## src/rtl/bcd_modcounter_disp_pkg.sv

```systemverilog
// ---------------------------------------------------------------------------
// bcd_modcounter_disp_pkg
//   Shared constants, types and helpers for the BCD modulus counter/display:
//   digit and segment widths, active-low 7-segment codes for 0-9, the blank
//   pattern, the per-edge counter operation encoding and an MSD-first BCD
//   magnitude compare.
// ---------------------------------------------------------------------------
package bcd_modcounter_disp_pkg;

    localparam int         BCD_W      = 4;
    localparam int         SEG_W      = 7;
    localparam int         MAX_DIGITS = 4;
    localparam logic [3:0] BCD_MAX    = 4'd9;
    localparam logic [6:0] SEG_BLANK  = 7'h7F;

    // What the counter core does to Q on the coming clock edge.
    typedef enum logic [2:0] {
        OP_HOLD = 3'd0,   // keep Q
        OP_LOAD = 3'd1,   // Q <= D
        OP_ZERO = 3'd2,   // Q <= 0 (up wrap or rejected load)
        OP_INC  = 3'd3,   // Q <= Q + 1, decimal carry
        OP_DEC  = 3'd4,   // Q <= Q - 1, decimal borrow
        OP_MAX  = 3'd5    // Q <= M - 1 (down wrap or out-of-range recovery)
    } count_op_e;

    // Active-low {g,f,e,d,c,b,a} pattern for one BCD digit; non-decimal codes blank.
    function automatic logic [6:0] seg7_code(input logic [3:0] bcd);
        logic [6:0] seg;
        case (bcd)
            4'd0:    seg = 7'h40;
            4'd1:    seg = 7'h79;
            4'd2:    seg = 7'h24;
            4'd3:    seg = 7'h30;
            4'd4:    seg = 7'h19;
            4'd5:    seg = 7'h12;
            4'd6:    seg = 7'h02;
            4'd7:    seg = 7'h78;
            4'd8:    seg = 7'h00;
            4'd9:    seg = 7'h10;
            default: seg = SEG_BLANK;
        endcase
        return seg;
    endfunction

    // a < b for BCD numbers up to MAX_DIGITS digits. The most significant
    // differing digit decides, so the result is valid for well-formed BCD.
    function automatic logic bcd_lt(input logic [15:0] a, input logic [15:0] b);
        logic decided;
        logic lt;
        decided = 1'b0;
        lt      = 1'b0;
        for (int i = MAX_DIGITS - 1; i >= 0; i--) begin
            if (!decided && (a[4*i +: 4] != b[4*i +: 4])) begin
                decided = 1'b1;
                lt      = (a[4*i +: 4] < b[4*i +: 4]);
            end
        end
        return lt;
    endfunction

endpackage

```

## src/rtl/bcd_modcounter_disp_if.sv

```systemverilog
// ---------------------------------------------------------------------------
// bcd_modcounter_disp_if
//   Control, data and display bundle of the BCD modulus counter.
//   en   count enable           up   1 = up, 0 = down
//   ld   synchronous load       d    load value, BCD, digit 0 in [3:0]
//   mod  modulus, BCD (0 or any digit > 9 selects the full 10^DIGITS range)
//   q    current count, BCD     tc   registered terminal-count pulse
//   err  sticky bad-load flag   hex  active-low segments, digit i in [7i+6:7i]
//   master: the controlling side (keys/switches, testbench)
//   slave : the counter itself
// ---------------------------------------------------------------------------
interface bcd_modcounter_disp_if
    import bcd_modcounter_disp_pkg::*;
#(
    parameter int DIGITS = 2
);
    logic                      en;
    logic                      up;
    logic                      ld;
    logic [BCD_W*DIGITS-1:0]   d;
    logic [BCD_W*DIGITS-1:0]   mod;
    logic [BCD_W*DIGITS-1:0]   q;
    logic                      tc;
    logic                      err;
    logic [SEG_W*DIGITS-1:0]   hex;

    modport master (
        output en, up, ld, d, mod,
        input  q, tc, err, hex
    );

    modport slave (
        input  en, up, ld, d, mod,
        output q, tc, err, hex
    );

endinterface

```

## src/rtl/bcd_seg7_dec.sv

```systemverilog
// ---------------------------------------------------------------------------
// bcd_seg7_dec
//   One BCD digit to active-low 7-segment drive, purely combinational.
//   bcd   in  4  digit value; codes above 9 display as blank
//   blank in  1  force the digit dark (leading-zero suppression)
//   seg   out 7  active-low segments {g..a}
// ---------------------------------------------------------------------------
module bcd_seg7_dec
    import bcd_modcounter_disp_pkg::*;
(
    input  logic [3:0] bcd,
    input  logic       blank,
    output logic [6:0] seg
);

    always_comb begin
        // NOTE: every combinational output gets a default first so no path
        // leaves it unassigned, which would otherwise infer a latch.
        seg = SEG_BLANK;
        if (!blank) begin
            seg = seg7_code(bcd);
        end
    end

endmodule

```

## src/rtl/bcd_modcounter_disp.sv

```systemverilog
// ---------------------------------------------------------------------------
// bcd_modcounter_disp
//   N-digit BCD up/down counter with run-time modulus, parallel load,
//   registered terminal-count pulse, sticky load-error flag and per-digit
//   7-segment drive with optional leading-zero blanking.
//   clk  in  1  clock, rising edge (board CP)
//   rst  in  1  asynchronous active-high clear (board CLR)
//   bus  slave modport of bcd_modcounter_disp_if (en, up, ld, d, mod in;
//        q, tc, err, hex out)
//   Edge priority: rst > ld > en. hex follows q combinationally.
// ---------------------------------------------------------------------------
module bcd_modcounter_disp
    import bcd_modcounter_disp_pkg::*;
#(
    parameter int DIGITS   = 2,     // 1..4
    parameter bit BLANK_LZ = 1'b1   // blank leading-zero digits above digit 0
) (
    input  logic                  clk,
    input  logic                  rst,
    bcd_modcounter_disp_if.slave  bus
);

    localparam int W = BCD_W * DIGITS;

    logic [W-1:0]      q;
    logic [W-1:0]      mm1;          // effective modulus minus one, BCD
    logic              mod_full;     // modulus is the full 10^DIGITS range
    logic              d_valid;      // every load digit is decimal
    logic              d_in_range;   // D < M
    logic              load_ok;
    logic              q_ge_mm1;     // Q >= M-1
    logic              q_gt_mm1;     // Q >= M
    logic              q_zero;
    count_op_e         op;
    logic              wrap;
    logic              tc_r;
    logic              err_r;
    logic [DIGITS-1:0] blank;

    // -----------------------------------------------------------------------
    // Effective modulus: 0 or any non-decimal digit selects the full range.
    // -----------------------------------------------------------------------
    always_comb begin : mod_decode
        mod_full = (bus.mod == '0);
        for (int i = 0; i < DIGITS; i++) begin
            if (bus.mod[4*i +: 4] > BCD_MAX) begin
                mod_full = 1'b1;
            end
        end
    end

    // M-1 in BCD. A valid, non-zero modulus always absorbs the borrow, so
    // the chain needs no terminal case; the full range is simply all nines.
    always_comb begin : mm1_calc
        logic borrow;
        mm1    = '0;
        borrow = 1'b1;
        for (int i = 0; i < DIGITS; i++) begin
            if (mod_full) begin
                mm1[4*i +: 4] = BCD_MAX;
            end else if (borrow) begin
                if (bus.mod[4*i +: 4] == 4'd0) begin
                    mm1[4*i +: 4] = BCD_MAX;
                end else begin
                    mm1[4*i +: 4] = bus.mod[4*i +: 4] - 4'd1;
                    borrow        = 1'b0;
                end
            end else begin
                mm1[4*i +: 4] = bus.mod[4*i +: 4];
            end
        end
    end

    always_comb begin : load_check
        d_valid = 1'b1;
        for (int i = 0; i < DIGITS; i++) begin
            if (bus.d[4*i +: 4] > BCD_MAX) begin
                d_valid = 1'b0;
            end
        end
    end

    // Any decimal D fits the full range; otherwise compare against MOD.
    assign d_in_range = mod_full || bcd_lt(16'(bus.d), 16'(bus.mod));
    assign load_ok    = d_valid && d_in_range;

    assign q_ge_mm1 = !bcd_lt(16'(q), 16'(mm1));
    assign q_gt_mm1 = bcd_lt(16'(mm1), 16'(q));
    assign q_zero   = (q == '0);

    // -----------------------------------------------------------------------
    // Per-edge operation. Up wraps from anything >= M-1 (including a count
    // stranded above a reduced modulus); down only wraps from zero, and a
    // stranded count drops to M-1 without a terminal-count pulse.
    // -----------------------------------------------------------------------
    always_comb begin : op_select
        op   = OP_HOLD;
        wrap = 1'b0;
        if (bus.ld) begin
            op = load_ok ? OP_LOAD : OP_ZERO;
        end else if (bus.en) begin
            if (bus.up) begin
                if (q_ge_mm1) begin
                    op   = OP_ZERO;
                    wrap = 1'b1;
                end else begin
                    op = OP_INC;
                end
            end else if (q_zero) begin
                op   = OP_MAX;
                wrap = 1'b1;
            end else if (q_gt_mm1) begin
                op = OP_MAX;
            end else begin
                op = OP_DEC;
            end
        end
    end

    // -----------------------------------------------------------------------
    // Digit registers with ripple carry/borrow: a digit steps only when every
    // lower digit is at its rollover value (9 going up, 0 going down).
    // -----------------------------------------------------------------------
    for (genvar i = 0; i < DIGITS; i++) begin : g_digit
        logic [3:0] digit_q;
        logic [3:0] digit_d;
        logic       c_in;
        logic       b_in;

        if (i == 0) begin : g_lsd
            assign c_in = 1'b1;
            assign b_in = 1'b1;
        end else begin : g_upper
            assign c_in = g_digit[i-1].c_in && (g_digit[i-1].digit_q == BCD_MAX);
            assign b_in = g_digit[i-1].b_in && (g_digit[i-1].digit_q == 4'd0);
        end

        always_comb begin
            digit_d = digit_q;
            case (op)
                OP_LOAD: digit_d = bus.d[4*i +: 4];
                OP_ZERO: digit_d = 4'd0;
                OP_MAX:  digit_d = mm1[4*i +: 4];
                OP_INC:  if (c_in) digit_d = (digit_q == BCD_MAX) ? 4'd0 : digit_q + 4'd1;
                OP_DEC:  if (b_in) digit_d = (digit_q == 4'd0) ? BCD_MAX : digit_q - 4'd1;
                default: digit_d = digit_q;
            endcase
        end

        always_ff @(posedge clk or posedge rst) begin
            // NOTE: state registers use non-blocking assignments so every
            // register samples pre-edge values, independent of block order.
            if (rst) begin
                digit_q <= 4'd0;
            end else begin
                digit_q <= digit_d;
            end
        end

        assign q[4*i +: 4] = digit_q;
    end

    // Terminal count is a one-cycle pulse; err only changes on a load.
    always_ff @(posedge clk or posedge rst) begin
        if (rst) begin
            tc_r  <= 1'b0;
            err_r <= 1'b0;
        end else begin
            tc_r <= wrap;
            if (bus.ld) begin
                err_r <= !load_ok;
            end
        end
    end

    // -----------------------------------------------------------------------
    // Display: scan from the top digit; a digit is dark while it and every
    // digit above it are zero. Digit 0 is never blanked.
    // -----------------------------------------------------------------------
    always_comb begin : blank_gen
        logic zero_above;
        blank      = '0;
        zero_above = 1'b1;
        for (int i = DIGITS - 1; i > 0; i--) begin
            zero_above = zero_above && (q[4*i +: 4] == 4'd0);
            blank[i]   = BLANK_LZ && zero_above;
        end
    end

    for (genvar i = 0; i < DIGITS; i++) begin : g_seg
        bcd_seg7_dec u_dec (
            .bcd   (q[4*i +: 4]),
            .blank (blank[i]),
            .seg   (bus.hex[7*i +: 7])
        );
    end

    assign bus.q   = q;
    assign bus.tc  = tc_r;
    assign bus.err = err_r;

endmodule
```

## src/flat_wrapper.sv

```systemverilog
// flat-port wrapper written by rule: the top's interface ports become plain ports
module bcd_modcounter_disp_flat import bcd_modcounter_disp_pkg::*;
#(
    parameter int DIGITS   = 2,            
    parameter bit BLANK_LZ = 1'b1                                             
)
  (clk, rst, bus_en, bus_up, bus_ld, bus_d, bus_mod, bus_q, bus_tc, bus_err, bus_hex);
  bcd_modcounter_disp_if #(.DIGITS(DIGITS)) bus_i ();
  input  logic clk;
  input  logic rst;
  input wire logic [$bits(bus_i.en)-1:0] bus_en;
  input wire logic [$bits(bus_i.up)-1:0] bus_up;
  input wire logic [$bits(bus_i.ld)-1:0] bus_ld;
  input wire logic [$bits(bus_i.d)-1:0] bus_d;
  input wire logic [$bits(bus_i.mod)-1:0] bus_mod;
  output wire logic [$bits(bus_i.q)-1:0] bus_q;
  output wire logic [$bits(bus_i.tc)-1:0] bus_tc;
  output wire logic [$bits(bus_i.err)-1:0] bus_err;
  output wire logic [$bits(bus_i.hex)-1:0] bus_hex;
  assign bus_i.en = bus_en;
  assign bus_i.up = bus_up;
  assign bus_i.ld = bus_ld;
  assign bus_i.d = bus_d;
  assign bus_i.mod = bus_mod;
  assign bus_q = bus_i.q;
  assign bus_tc = bus_i.tc;
  assign bus_err = bus_i.err;
  assign bus_hex = bus_i.hex;
  bcd_modcounter_disp #(.DIGITS(DIGITS), .BLANK_LZ(BLANK_LZ)) u_core (.clk(clk), .rst(rst), .bus(bus_i));
endmodule
```

## config.mk

```make
export PLATFORM = asap7
export DESIGN_NAME = bcd_modcounter_disp_flat
export DESIGN_NICKNAME = d
export VERILOG_FILES = /design/src/rtl/bcd_modcounter_disp_pkg.sv /design/src/rtl/bcd_modcounter_disp_if.sv /design/src/rtl/bcd_seg7_dec.sv /design/src/rtl/bcd_modcounter_disp.sv /design/src/flat_wrapper.sv
export SDC_FILE = /design/constraint.sdc
export NUM_CORES = 1
export LEC_CHECK = 0
export BUFFER_PORTS_ARGS = -buffer_cell BUFx2_ASAP7_75t_R
export CORE_AREA = 1 1 9.2 9.4
export CORNER = BC
export CTS_BUF_LIST = BUFx8_ASAP7_75t_R
export CTS_CLUSTER_SIZE = 28
export DETAILED_ROUTE_END_ITERATION = 16
export DIE_AREA = 0 0 10.2 10.4
export GPL_TIMING_DRIVEN = 0
export PLACE_DENSITY = 0.77
export SLEW_MARGIN = 10
export SYNTH_ARGS = -nofsm -noshare
export SYNTH_HDL_FRONTEND = slang
export SYNTH_SLANG_ARGS = --single-unit
```

## constraint.sdc

```tcl
# times in ps, capacitances in fF
create_clock -name clk -period 270 [get_ports clk]
set_input_delay 13.5 -clock clk [delete_from_list [all_inputs] [get_ports clk]]
set_output_delay 13.5 -clock clk [all_outputs]
set_load 2 [all_outputs]
```

### After elaboration in Yosys (flattened, before gate mapping)

Memories as Yosys holds them, arrays and structs flattened.
Index checks and enable logic that the tools add are counted.

* $add $sub $neg: 6
* $lt $le $gt $ge: 10
* equal/unequal tests: 15
* muxes and demuxes: 41
* reductions and logical operators: 17

Operators by type and width (number)
* $mux 4: 11
* $pmux 4 s5: 2
* $lt 4x4->1: 6
* $ne 4x4->1: 6
* $mux 1: 22
* $gt 4x4->1 const B: 4
* $logic_not 4->1: 4
* $logic_not 8->1: 2
* $sub 4x1->4 const B: 4
* $mux 3: 4
* $add 4x1->4 const B: 2
* $eq 4x4->1 const B: 2
* $mux 7: 1
* $eq 3x2->1 const B: 2
* $eq 3x3->1 const B: 2
* $reduce_bool 5->1: 1
* $logic_and 1x1->1: 4
* $logic_not 1->1: 4
* $ne 2x1->1 const B: 2
* $eq 3x1->1 const B: 1
* $reduce_and 3->1: 1
* $mux 2: 1
* $logic_or 1x1->1: 1

* register bits after elaboration: 10
* bits in read-only memories: 224
* bits of input ports: 21
* output and inout port bits: 24
* logic and storage cells: 95
* memories kept: 2

Memory list
* (no name shown): depth 16, bits a word 7, read ports 1, clocked after memory_dff 0, wr ports 0, line bcd_modcounter_disp_pkg.sv:29 `case (bcd)`
* (no name shown): depth 16, bits a word 7, read ports 1, clocked after memory_dff 0, wr ports 0, line bcd_modcounter_disp_pkg.sv:29

### Depth between registers and ports, before layout

Gate-level depths: netlist of the first run.

* word-level depth: 19
* gate-level depth with buffers: 12
* depth with buffers taken out: 10

### Modules after synthesis

A second synthesis of the first run with hierarchy kept.

* cells, all modules: 268
* area, all modules: 29.160 µm²

By module, submodules not included
* bcd_modcounter_disp: instances 1, cells an instance 207, area an instance 23.488 µm², seq. area each 3.791 µm²
* bcd_seg7_dec at u_core.g_seg[0].u_dec: instances 1, cells an instance 31, area an instance 3.106 µm², seq. area each 0.000 µm²
* bcd_seg7_dec at u_core.g_seg[1].u_dec: instances 1, cells an instance 30, area an instance 2.566 µm², seq. area each 0.000 µm²

### Worst setup path before layout of the first run

No wires, ideal clock.

* path kind: input port to flip-flop
* from: in bus_mod[6]
* to: reg u_core.g_digit[1].digit_q[1]
* setup time: 14.5 ps
* arrival time: 283.4 ps
* data required time: 255.5 ps
* slack: -27.9 ps
* stages: 12
* buffers on the path: 2
* cell sequence: BUFx3 > OR4x1 > AND5x1 > AND4x1 > OR5x1 > OA211x2 > AO211x2 > AOI211x1 > AO221x1 > BUFx6f > OR4x1 > AND2x4

* longest elaborated chain between the ends: 19
* elaborated cells on any way between the ends: 55
* those cells by class: add/sub (1); order compare (6); eq/ne (12); mux (24); reduce/logical (12)

RTL lines
* start: declaration: line flat_wrapper.sv:15 `input wire logic [$bits(bus_i.mod)-1:0] bus_mod;`
* parallel branches: the longest is 19 deep, another holds $gt 4x4->1
* end signal: assignment: line bcd_modcounter_disp.sv:156 `digit_q <= digit_d;`
* end: declaration: line bcd_modcounter_disp.sv:125 `logic [3:0] digit_q;`

Parallel ways; which one is timed is not known.
A chain may end at the register's enable or synchronous reset.

### Final worst setup path of the first run

* from: reg u_core.g_digit[1].digit_q[0]
* to: reg u_core.g_digit[1].digit_q[1]

* longest elaborated chain between the ends: 13
* elaborated cells on any way between the ends: 39
* those cells by class: add/sub (2); order compare (2); eq/ne (10); mux (17); reduce/logical (8)

RTL lines
* parallel branches: the longest is 13 deep, another holds $lt 4x4->1

Parallel ways; which one is timed is not known. The select of a mux whose other input is x is not followed.

==> summary.md, run 1 <==
| Metric | Value |
|---|---|
| Syn-to-layout area delta | 27.9% |
| Final hold vios | 0 |
| Port Buffers | 39 |
| Critical path capture point type | register |
| WHS | 2.78 ps |
| Number of distinct library cells after synthesis | 46 |
| TritonRoute pass-1 iters | 4 |
| Worst IR drop on VDD | 2650 uV |
| RSZ-0062 raised after global routing | true |
| CTS tree | built |
| Combinational group share of total power | 75.4% |
| Crit-path max FO | 8 |
| Status | completed |
| Psw | 0.227 mW |
| Commonest cells in the netlist | INVx1, AO21x1, NAND2x1, OA21x2 |
| Antenna Nets Post-Route | 0 |
| Buf/Inv on CP | 2 |
| Max Clock Freq | 3730 MHz |
| Post-DR vias/cell | 6.97 |
| Asr flop ratio synth | 100% |
| Critical Path Start Type | register |
| Full die area | 106 um2 |
| Die H | 10.4 um |
| Sequential power share | 12.1% |
| Clock-pin slew on the worst setup and hold paths | 8 ps |
| Max-slew violations | 0 |
| TritonCTS buffer count | 3 |
| DP HPWL | 518 um |
| Number of global-route vias before repair | 2399 |
| Crit path max-delay family | compound AO/OA/AOI/OAI gates |
| Pint | 0.323 mW |
| CP cell instances | BUFx6f, OR2x6, AO221x1, OA21x2, OA211x2, AO211x2, AOI211x1, AO221x1, BUFx6f, OR4x1, AND2x4 |
| Clk buf depth | 2 |
| Critical path type | reg2reg |
| Final nets | 354 |
| GPL Wtd Cong | 0.590 |
| Largest area contributor in the netlist | DFFASRHQNx1 |
| Detailed Route WL | 656 um |
| Worst skew pair latency | 32 ps |
| Drt drc | 0 |
| Syn avg cell area | 0.111 um2 |
| Via count | 2724 |
| Diode count | 0 |
| Total GRT Usage | 7.61% |
| Core area | 66.0 um2 |
| Post-Synthesis Cells | 263 |
| # H-tree levels | 1 |
| Max Cap Violations | 0 |
| Least-Margin Pin Slew | 58.1 ps |
| HP Class | in2reg |
| I/O pin cnt | 45 |
| Lkg Pwr | 23.0 nW |
| Initial Util | 44.2% |
| Sw Ratio | 41.3% |
| Row cnt | 30 |
| CP max-delay cell | DFFASRHQNx1 |
| Fillcell total | 385 |
| Top post-synthesis cells by area | DFFASRHQNx1, AO21x1, NAND2x1 |
| First-pass GRT wire length | 1.09 mm |
| Clock Power Share | 12.5% |
| Fraction of layout cells with a size suffix above 1 | 46.5% |
| Die Wd | 10.2 um |
| Synth top area share | 13.0% |
| Period utilization | 99.4% |
| Most used flip-flop cell after synthesis | DFFASRHQNx1 |
| WL/cell | 1.68 um |
| Slew HR | 81.8% |
| Mapped Area | 29.2 um2 |
| Global route total overflow | 0 |
| Clock sinks | 10 |
| Register area share after synthesis | 13.0% |
| DRT iter0 DRCs | 50 |
| Most numerous cell in the Yosys netlist | INVx1 |
| Worst endpoint required time | 299 ps |
| CP max stage delay | 41 ps |
| Yosys warnings | 1 |
| PD cells | 14800 nW/um2 |
| Min Clock Period, post-route | 268 ps |
| Critical path arrival | 297 ps |
| Largest net degree at the start of global routing | 11 |
| Root buffer cell | BUFx8 |
| Number of synthesized register bits | 10 |
| Pwr Total | 0.550 mW |
| Final setup fails | 0 |
| Clock skew | 0.781 ps |
## power groups by stage
stage | registers, mW | logic [mW] | clock network (mW)
2_1_floorplan | 0.0653 | 0.306 | 0
3_3_place_gp | 0.0669 | 0.377 | 0
3_5_place_dp | 0.0665 | 0.379 | 0
4_1_cts | 0.0661 | 0.391 | 0.0694
5_1_grt | 0.0669 | 0.432 | 0.0710
6_report | 0.0665 | 0.415 | 0.0690
## flip-flops by register name, summed over array words and instances, names as in the netlist
register / cells
u_core.bus.tc: 1
u_core.bus.err: 1
u_core.g_digit.digit_q: 8
## cells by family after synthesis
| group | count (synthesis) | share of synthesized area [%] |
|---|---|---|
| buffers and inverters | 51 | 11.3 |
| adder cells (fa/ha/maj) | 3 | 1.35 |
| flip-flops | 10 | 13.0 |
| AO/OA/AOI/OAI | 93 | 38.2 |
| XOR/XNOR | 9 | 5.00 |
| other | 1 | 0.150 |
| AND/OR/NAND/NOR | 96 | 31.1 |
## layout make-up
class	count	area, um2	share of cell area [%]
Multi-Input combinational cell	201	22.6	60.5
Timing Repair Buffer	56	4.43	11.9
Inverter	31	1.44	3.87
Tap cell	60	1.75	4.69
Buffer	20	2.36	6.33
Sequential cell	10	3.79	10.2
Clock buffer	3	0.525	1.41
Tie cell	10	0.437	1.17
## per-stage QoR
stage                     TNS, ps  util (%)  instances  setup WS (ps)  area [um2]
after CTS                       0      54.5        381           1.30        36.0
after global routing        -11.1      56.5        391          -4.67        37.3
final                           0      56.5        391           1.75        37.3
after floorplan             -94.6         -        272          -24.2        30.1
after detailed placement     -304      52.6        371          -53.0        34.7
after global placement       -291      52.6        371          -50.9        34.7
## layer usage
layer	track usage [%]	vias to the layer above	wire, um	part of all wire, %
M7	0	-	0	0
M6	0	0	0	0
M5	1.92	0	20	3.0
M4	1.30	30	57	8.7
M3	14.4	160	322	49
M2	19.5	1458	256	39
M1	-	1076	-	-
## repair_timing
item	4_1_cts	5_1_grt
setup buffers	6	10
endpoints found under the setup margin	8	6
cloned	0	0
gates resized for setup	4	10
hold buffers	1	0
hold endpoints to repair	10	0
pin swaps	1	14
## path summary, 6_finish.rpt
path                                                     startpoint  slack, ps  depth (start not counted)                                  endpoint
max reg2reg                u_core.g_digit[1].digit_q[0]$_DFFE_PP0P_          2                         11  u_core.g_digit[1].digit_q[1]$_DFFE_PP0P_
min in group asynchronous                                       rst          6                          3                u_core.bus.err$_DFFE_PP0P_
min reg2reg                              u_core.bus.err$_DFFE_PP0P_         50                          2                u_core.bus.err$_DFFE_PP0P_
max in group asynchronous                                       rst        254                          3  u_core.g_digit[1].digit_q[0]$_DFFE_PP0P_
max                        u_core.g_digit[1].digit_q[0]$_DFFE_PP0P_          2                         11  u_core.g_digit[1].digit_q[1]$_DFFE_PP0P_
min                                                          bus_ld          3                          2                u_core.bus.err$_DFFE_PP0P_
## worst reg2reg max path: stages, from the launching register on
cell	delay, ps
DFFASRHQNx1	41
BUFx6f	18
OR2x6	19
AO221x1	15
OA21x2	16
OA211x2	21
AO211x2	22
AOI211x1	22
AO221x1	30
BUFx6f	17
OR4x1	29
AND2x4	16
## cells in the final DEF, fill, tap and decap left out, drive strengths merged, types with 4 or more instances in the layout
| master | Yosys | routed |
|---|---|---|
| OA21 | 17 | 17 |
| INV | 31 | 31 |
| AO21 | 24 | 24 |
| AND4 | 9 | 9 |
| OR2 | 9 | 9 |
| BUF | 20 | 79 |
| AND3 | 12 | 12 |
| AO22 | 6 | 6 |
| DFFASRHQN | 10 | 10 |
| AOI21 | 4 | 4 |
| OR3 | 12 | 12 |
| NAND2 | 20 | 20 |
| AO32 | 5 | 5 |
| AND2 | 13 | 13 |
| OA211 | 5 | 5 |
| OR4 | 4 | 4 |
| TIEHI | 1 | 10 |
| NOR2 | 12 | 12 |
| XNOR2 | 9 | 9 |
| AO221 | 6 | 6 |
| OAI21 | 10 | 10 |
Power figures use the tool's default switching activity.
==> run 2: changes to the inputs <==
--- a/config.mk
+++ b/config.mk
@@ -6,14 +6,14 @@
 export NUM_CORES = 1
 export LEC_CHECK = 0
 export BUFFER_PORTS_ARGS = -buffer_cell BUFx2_ASAP7_75t_R
-export CORE_AREA = 1 1 9.2 9.4
+export CORE_AREA = 1 1 8.6 8.8
 export CORNER = BC
 export CTS_BUF_LIST = BUFx8_ASAP7_75t_R
 export CTS_CLUSTER_SIZE = 28
 export DETAILED_ROUTE_END_ITERATION = 16
-export DIE_AREA = 0 0 10.2 10.4
+export DIE_AREA = 0 0 9.6 9.8
 export GPL_TIMING_DRIVEN = 0
-export PLACE_DENSITY = 0.77
+export PLACE_DENSITY = 0.86
 export SLEW_MARGIN = 10
 export SYNTH_ARGS = -nofsm -noshare
 export SYNTH_HDL_FRONTEND = slang
==> run 2 against run 1 <==
Die area is 11% lower. Via count up 1.9%. Maximum frequency is 0.54% lower. Core utilization up 8.0 points. Critical path type unchanged. Highest routed layer unchanged.
==> summary.md, run 2 (synthesis gave the netlist of run 1 again) <==
| Metric | Value |
|---|---|
| CP max stage delay | 41 ps (about the same) |
| Sequential power share | 11.9% (was 12.1%) |
| Full die area | 94.1 um2 (was 106 um2) |
| HP Class | in2reg (unchanged) |
| Non-filler cells in the finished layout | 384 (was 391) |
| Post-DR vias/cell | 7.23 (was 6.97) |
| Row cnt | 28 (was 30) |
| Sw Ratio | 40.8% (was 41.3%) |
| Clock-pin slew on the worst setup and hold paths | 8 ps (about the same) |
| Buf/Inv on CP | 3 (was 2) |
| CTS tree | built (unchanged) |
| Root buffer cell | BUFx8 (unchanged) |
| # H-tree levels | 1 (unchanged) |
| Fraction of layout cells with a size suffix above 1 | 45.7% (was 46.5%) |
| Period utilization | 99.9% (was 99.4%) |
| GPL Wtd Cong | 0.532 (was 0.590) |
| GR peak layer | M2 (unchanged) |
| Design Area, Final | 36.9 um2 (was 37.3 um2) |
| Number of global-route vias before repair | 2407 (was 2399) |
| Critical path arrival | 299 ps (was 297 ps) |
| Lkg Pwr | 22.6 nW (was 23.0 nW) |
| Detailed Route WL | 655 um (was 656 um) |
| Die H | 9.80 um (was 10.4 um) |
| Combinational group share of total power | 72.4% (was 75.4%) |
| Drt drc | 0 (unchanged) |
| Most frequent CP cell | BUFx6f |
| Crit path max-delay family | compound AO/OA/AOI/OAI gates (unchanged) |
| Commonest non-fill, non-tap cell in the layout | BUFx2 (unchanged) |
| Min Clock Period, post-route | 270 ps (was 268 ps) |
| Max reg flops | 8 (unchanged) |
| Worst setup margin | 0.293 ps (was 1.75 ps) |
| M2 Track Usage GR | 20.7% (was 19.5%) |
| DP Cell Count | 367 (was 371) |
| Crit-path max FO | 8 (unchanged) |
| Setup TNS | 0 ps (unchanged) |
| I/O pin cnt | 45 (unchanged) |
| Most flop-heavy register | u_core.g_digit.digit_q (unchanged) |
| TritonCTS buffer count | 3 (unchanged) |
| Final setup fails | 0 (unchanged) |
| Post-DP Area | 34.6 um2 (was 34.7 um2) |
| Max Clock Freq | 3710 MHz (was 3730 MHz) |
| Largest net degree at the start of global routing | 11 (unchanged) |
| GR Util M4 | 1.83% (was 1.30%) |
| Critical path type | reg2reg (unchanged) |
| Least-Margin Pin Slew | 56.5 ps (was 58.1 ps) |
| PD cells | 15100 nW/um2 (was 14800 nW/um2) |
| Worst IR drop on VDD | 2730 uV (was 2650 uV) |
| Max-slew violations | 0 (unchanged) |
| Pint | 0.330 mW (was 0.323 mW) |
| Critical path capture point type | register (unchanged) |
| Clock sinks | 10 (unchanged) |
| Die Wd | 9.60 um (was 10.2 um) |
| Most frequent cells in the layout | BUFx2, INVx1, AO21x1 (unchanged) |
| CP cell instances | BUFx6f, INVx3, AND4x2, MAJx2, AO32x1, AO211x2, AOI211x1, AO221x1, BUFx6f, OR4x1, AND2x4 (was BUFx6f, OR2x6, AO221x1, OA21x2, OA211x2, AO211x2, AOI211x1, AO221x1, BUFx6f, OR4x1, AND2x4) |
| Clock Power Share | 15.7% (was 12.5%) |
| Port Buffers | 39 (unchanged) |
| Antenna Nets Post-Route | 0 (unchanged) |
| Global route total overflow | 0 (unchanged) |
| First-pass GRT wire length | 1.07 mm (was 1.09 mm) |
| Dpl ws | -50.6 ps (was -53.0 ps) |
| Psw | 0.227 mW (about the same) |
| M3 usage | 16.4% (was 14.4%) |
| TritonRoute pass-1 iters | 4 (unchanged) |
| Total GRT Usage | 8.47% (was 7.61%) |
| Initial Util | 51.0% (was 44.2%) |
| Worst skew pair latency | 32 ps (about the same) |
| Pwr Total | 0.558 mW (was 0.550 mW) |
| CP max-delay cell | DFFASRHQNx1 (unchanged) |
| Via count | 2777 (was 2724) |
| Slew HR | 82.3% (was 81.8%) |
| WHS | 2.84 ps (was 2.78 ps) |
| Diode count | 0 (unchanged) |
| Worst endpoint required time | 299 ps (about the same) |
| Final hold vios | 0 (unchanged) |
| Syn-to-layout area delta | 26.4% (was 27.9%) |
| Post-layout util | 64.5% (was 56.5%) |
| Critical Path Start Type | register (unchanged) |
| DP HPWL | 523 um (was 518 um) |
| Fillcell total | 319 (was 385) |
| Core area | 57.2 um2 (was 66.0 um2) |
| Status | completed (unchanged) |
| Max Cap Violations | 0 (unchanged) |
| WL/cell | 1.71 um (was 1.68 um) |
| Clock skew | 0.776 ps (was 0.781 ps) |
| Clk buf depth | 2 (unchanged) |
| Final nets | 350 (was 354) |
| DRT iter0 DRCs | 56 (was 50) |
| RSZ-0062 raised after global routing | true (unchanged) |
==> run 2: changes by cell type in the layout (fill, tap and decap cells not counted) <==
cell	delta
BUFx3	-2
BUFx6f	-2
BUFx8	+1
INVx1	+1
INVx2	-1
INVx3	+1
INVx4	-1
==> run 2: area by class of cell <==
cell class                      count  area [um2]  share of cell area (%)
Buffer                             20        2.36                    6.41
Clock buffer                        4       0.700                    1.90
Inverter                           31        1.41                    3.84
Multi-Input combinational cell    201        22.6                    61.2
Sequential cell                    10        3.79                    10.3
Tap cell                           56        1.63                    4.43
Tie cell                           10       0.437                    1.19
Timing Repair Buffer               52        3.97                    10.8
==> run 2: power groups by stage <==
stage / clock network [mW] / registers (mW) / logic [mW]
after floorplan: 0 / 0.0653 / 0.306
after global routing: 0.0898 / 0.0672 / 0.418
after CTS: 0.0876 / 0.0660 / 0.396
after detailed placement: 0 / 0.0666 / 0.379
final: 0.0874 / 0.0664 / 0.404
after global placement: 0 / 0.0668 / 0.376
==> run 2: per-layer routing <==
metal | part of all wire [%] | routed length [um]
M6 | 0 | 0
M2 | 36 | 237
M4 | 11 | 71
M3 | 50 | 326
M5 | 2.9 | 19
M7 | 0 | 0
==> run 2: final timing paths <==
check                                                          from                                  endpoint  slack (ps)  depth (start not counted)
max                        u_core.g_digit[1].digit_q[0]$_DFFE_PP0P_  u_core.g_digit[1].digit_q[1]$_DFFE_PP0P_         0.3                         11
min                                                          bus_ld                u_core.bus.err$_DFFE_PP0P_           3                          2
max reg2reg                u_core.g_digit[1].digit_q[0]$_DFFE_PP0P_  u_core.g_digit[1].digit_q[1]$_DFFE_PP0P_         0.3                         11
min reg2reg                              u_core.bus.err$_DFFE_PP0P_                u_core.bus.err$_DFFE_PP0P_          49                          2
max in group asynchronous                                       rst  u_core.g_digit[1].digit_q[3]$_DFFE_PP0P_         255                          3
min in group asynchronous                                       rst  u_core.g_digit[0].digit_q[1]$_DFFE_PP0P_           5                          3
==> run 2: what timing repair did <==
| item | in CTS | in global routing |
|---|---|---|
| setup buffers | 10 | 2 |
| hold endpoints to repair | 10 | 0 |
| pin swaps | 4 | 4 |
| endpoints found under the setup margin | 8 | 7 |
| hold buffers | 1 | 0 |
| gates resized for setup | 5 | 5 |
==> run 2: worst reg2reg max path, delay by kind of cell, from the launching register on <==
kind	cells	stage delay [ps]
buffers and inverters	3	43
DFF	1	41
adders and majority gates	1	19
AOI/OAI and AO/OA	4	100
and+or+nand+nor	3	64
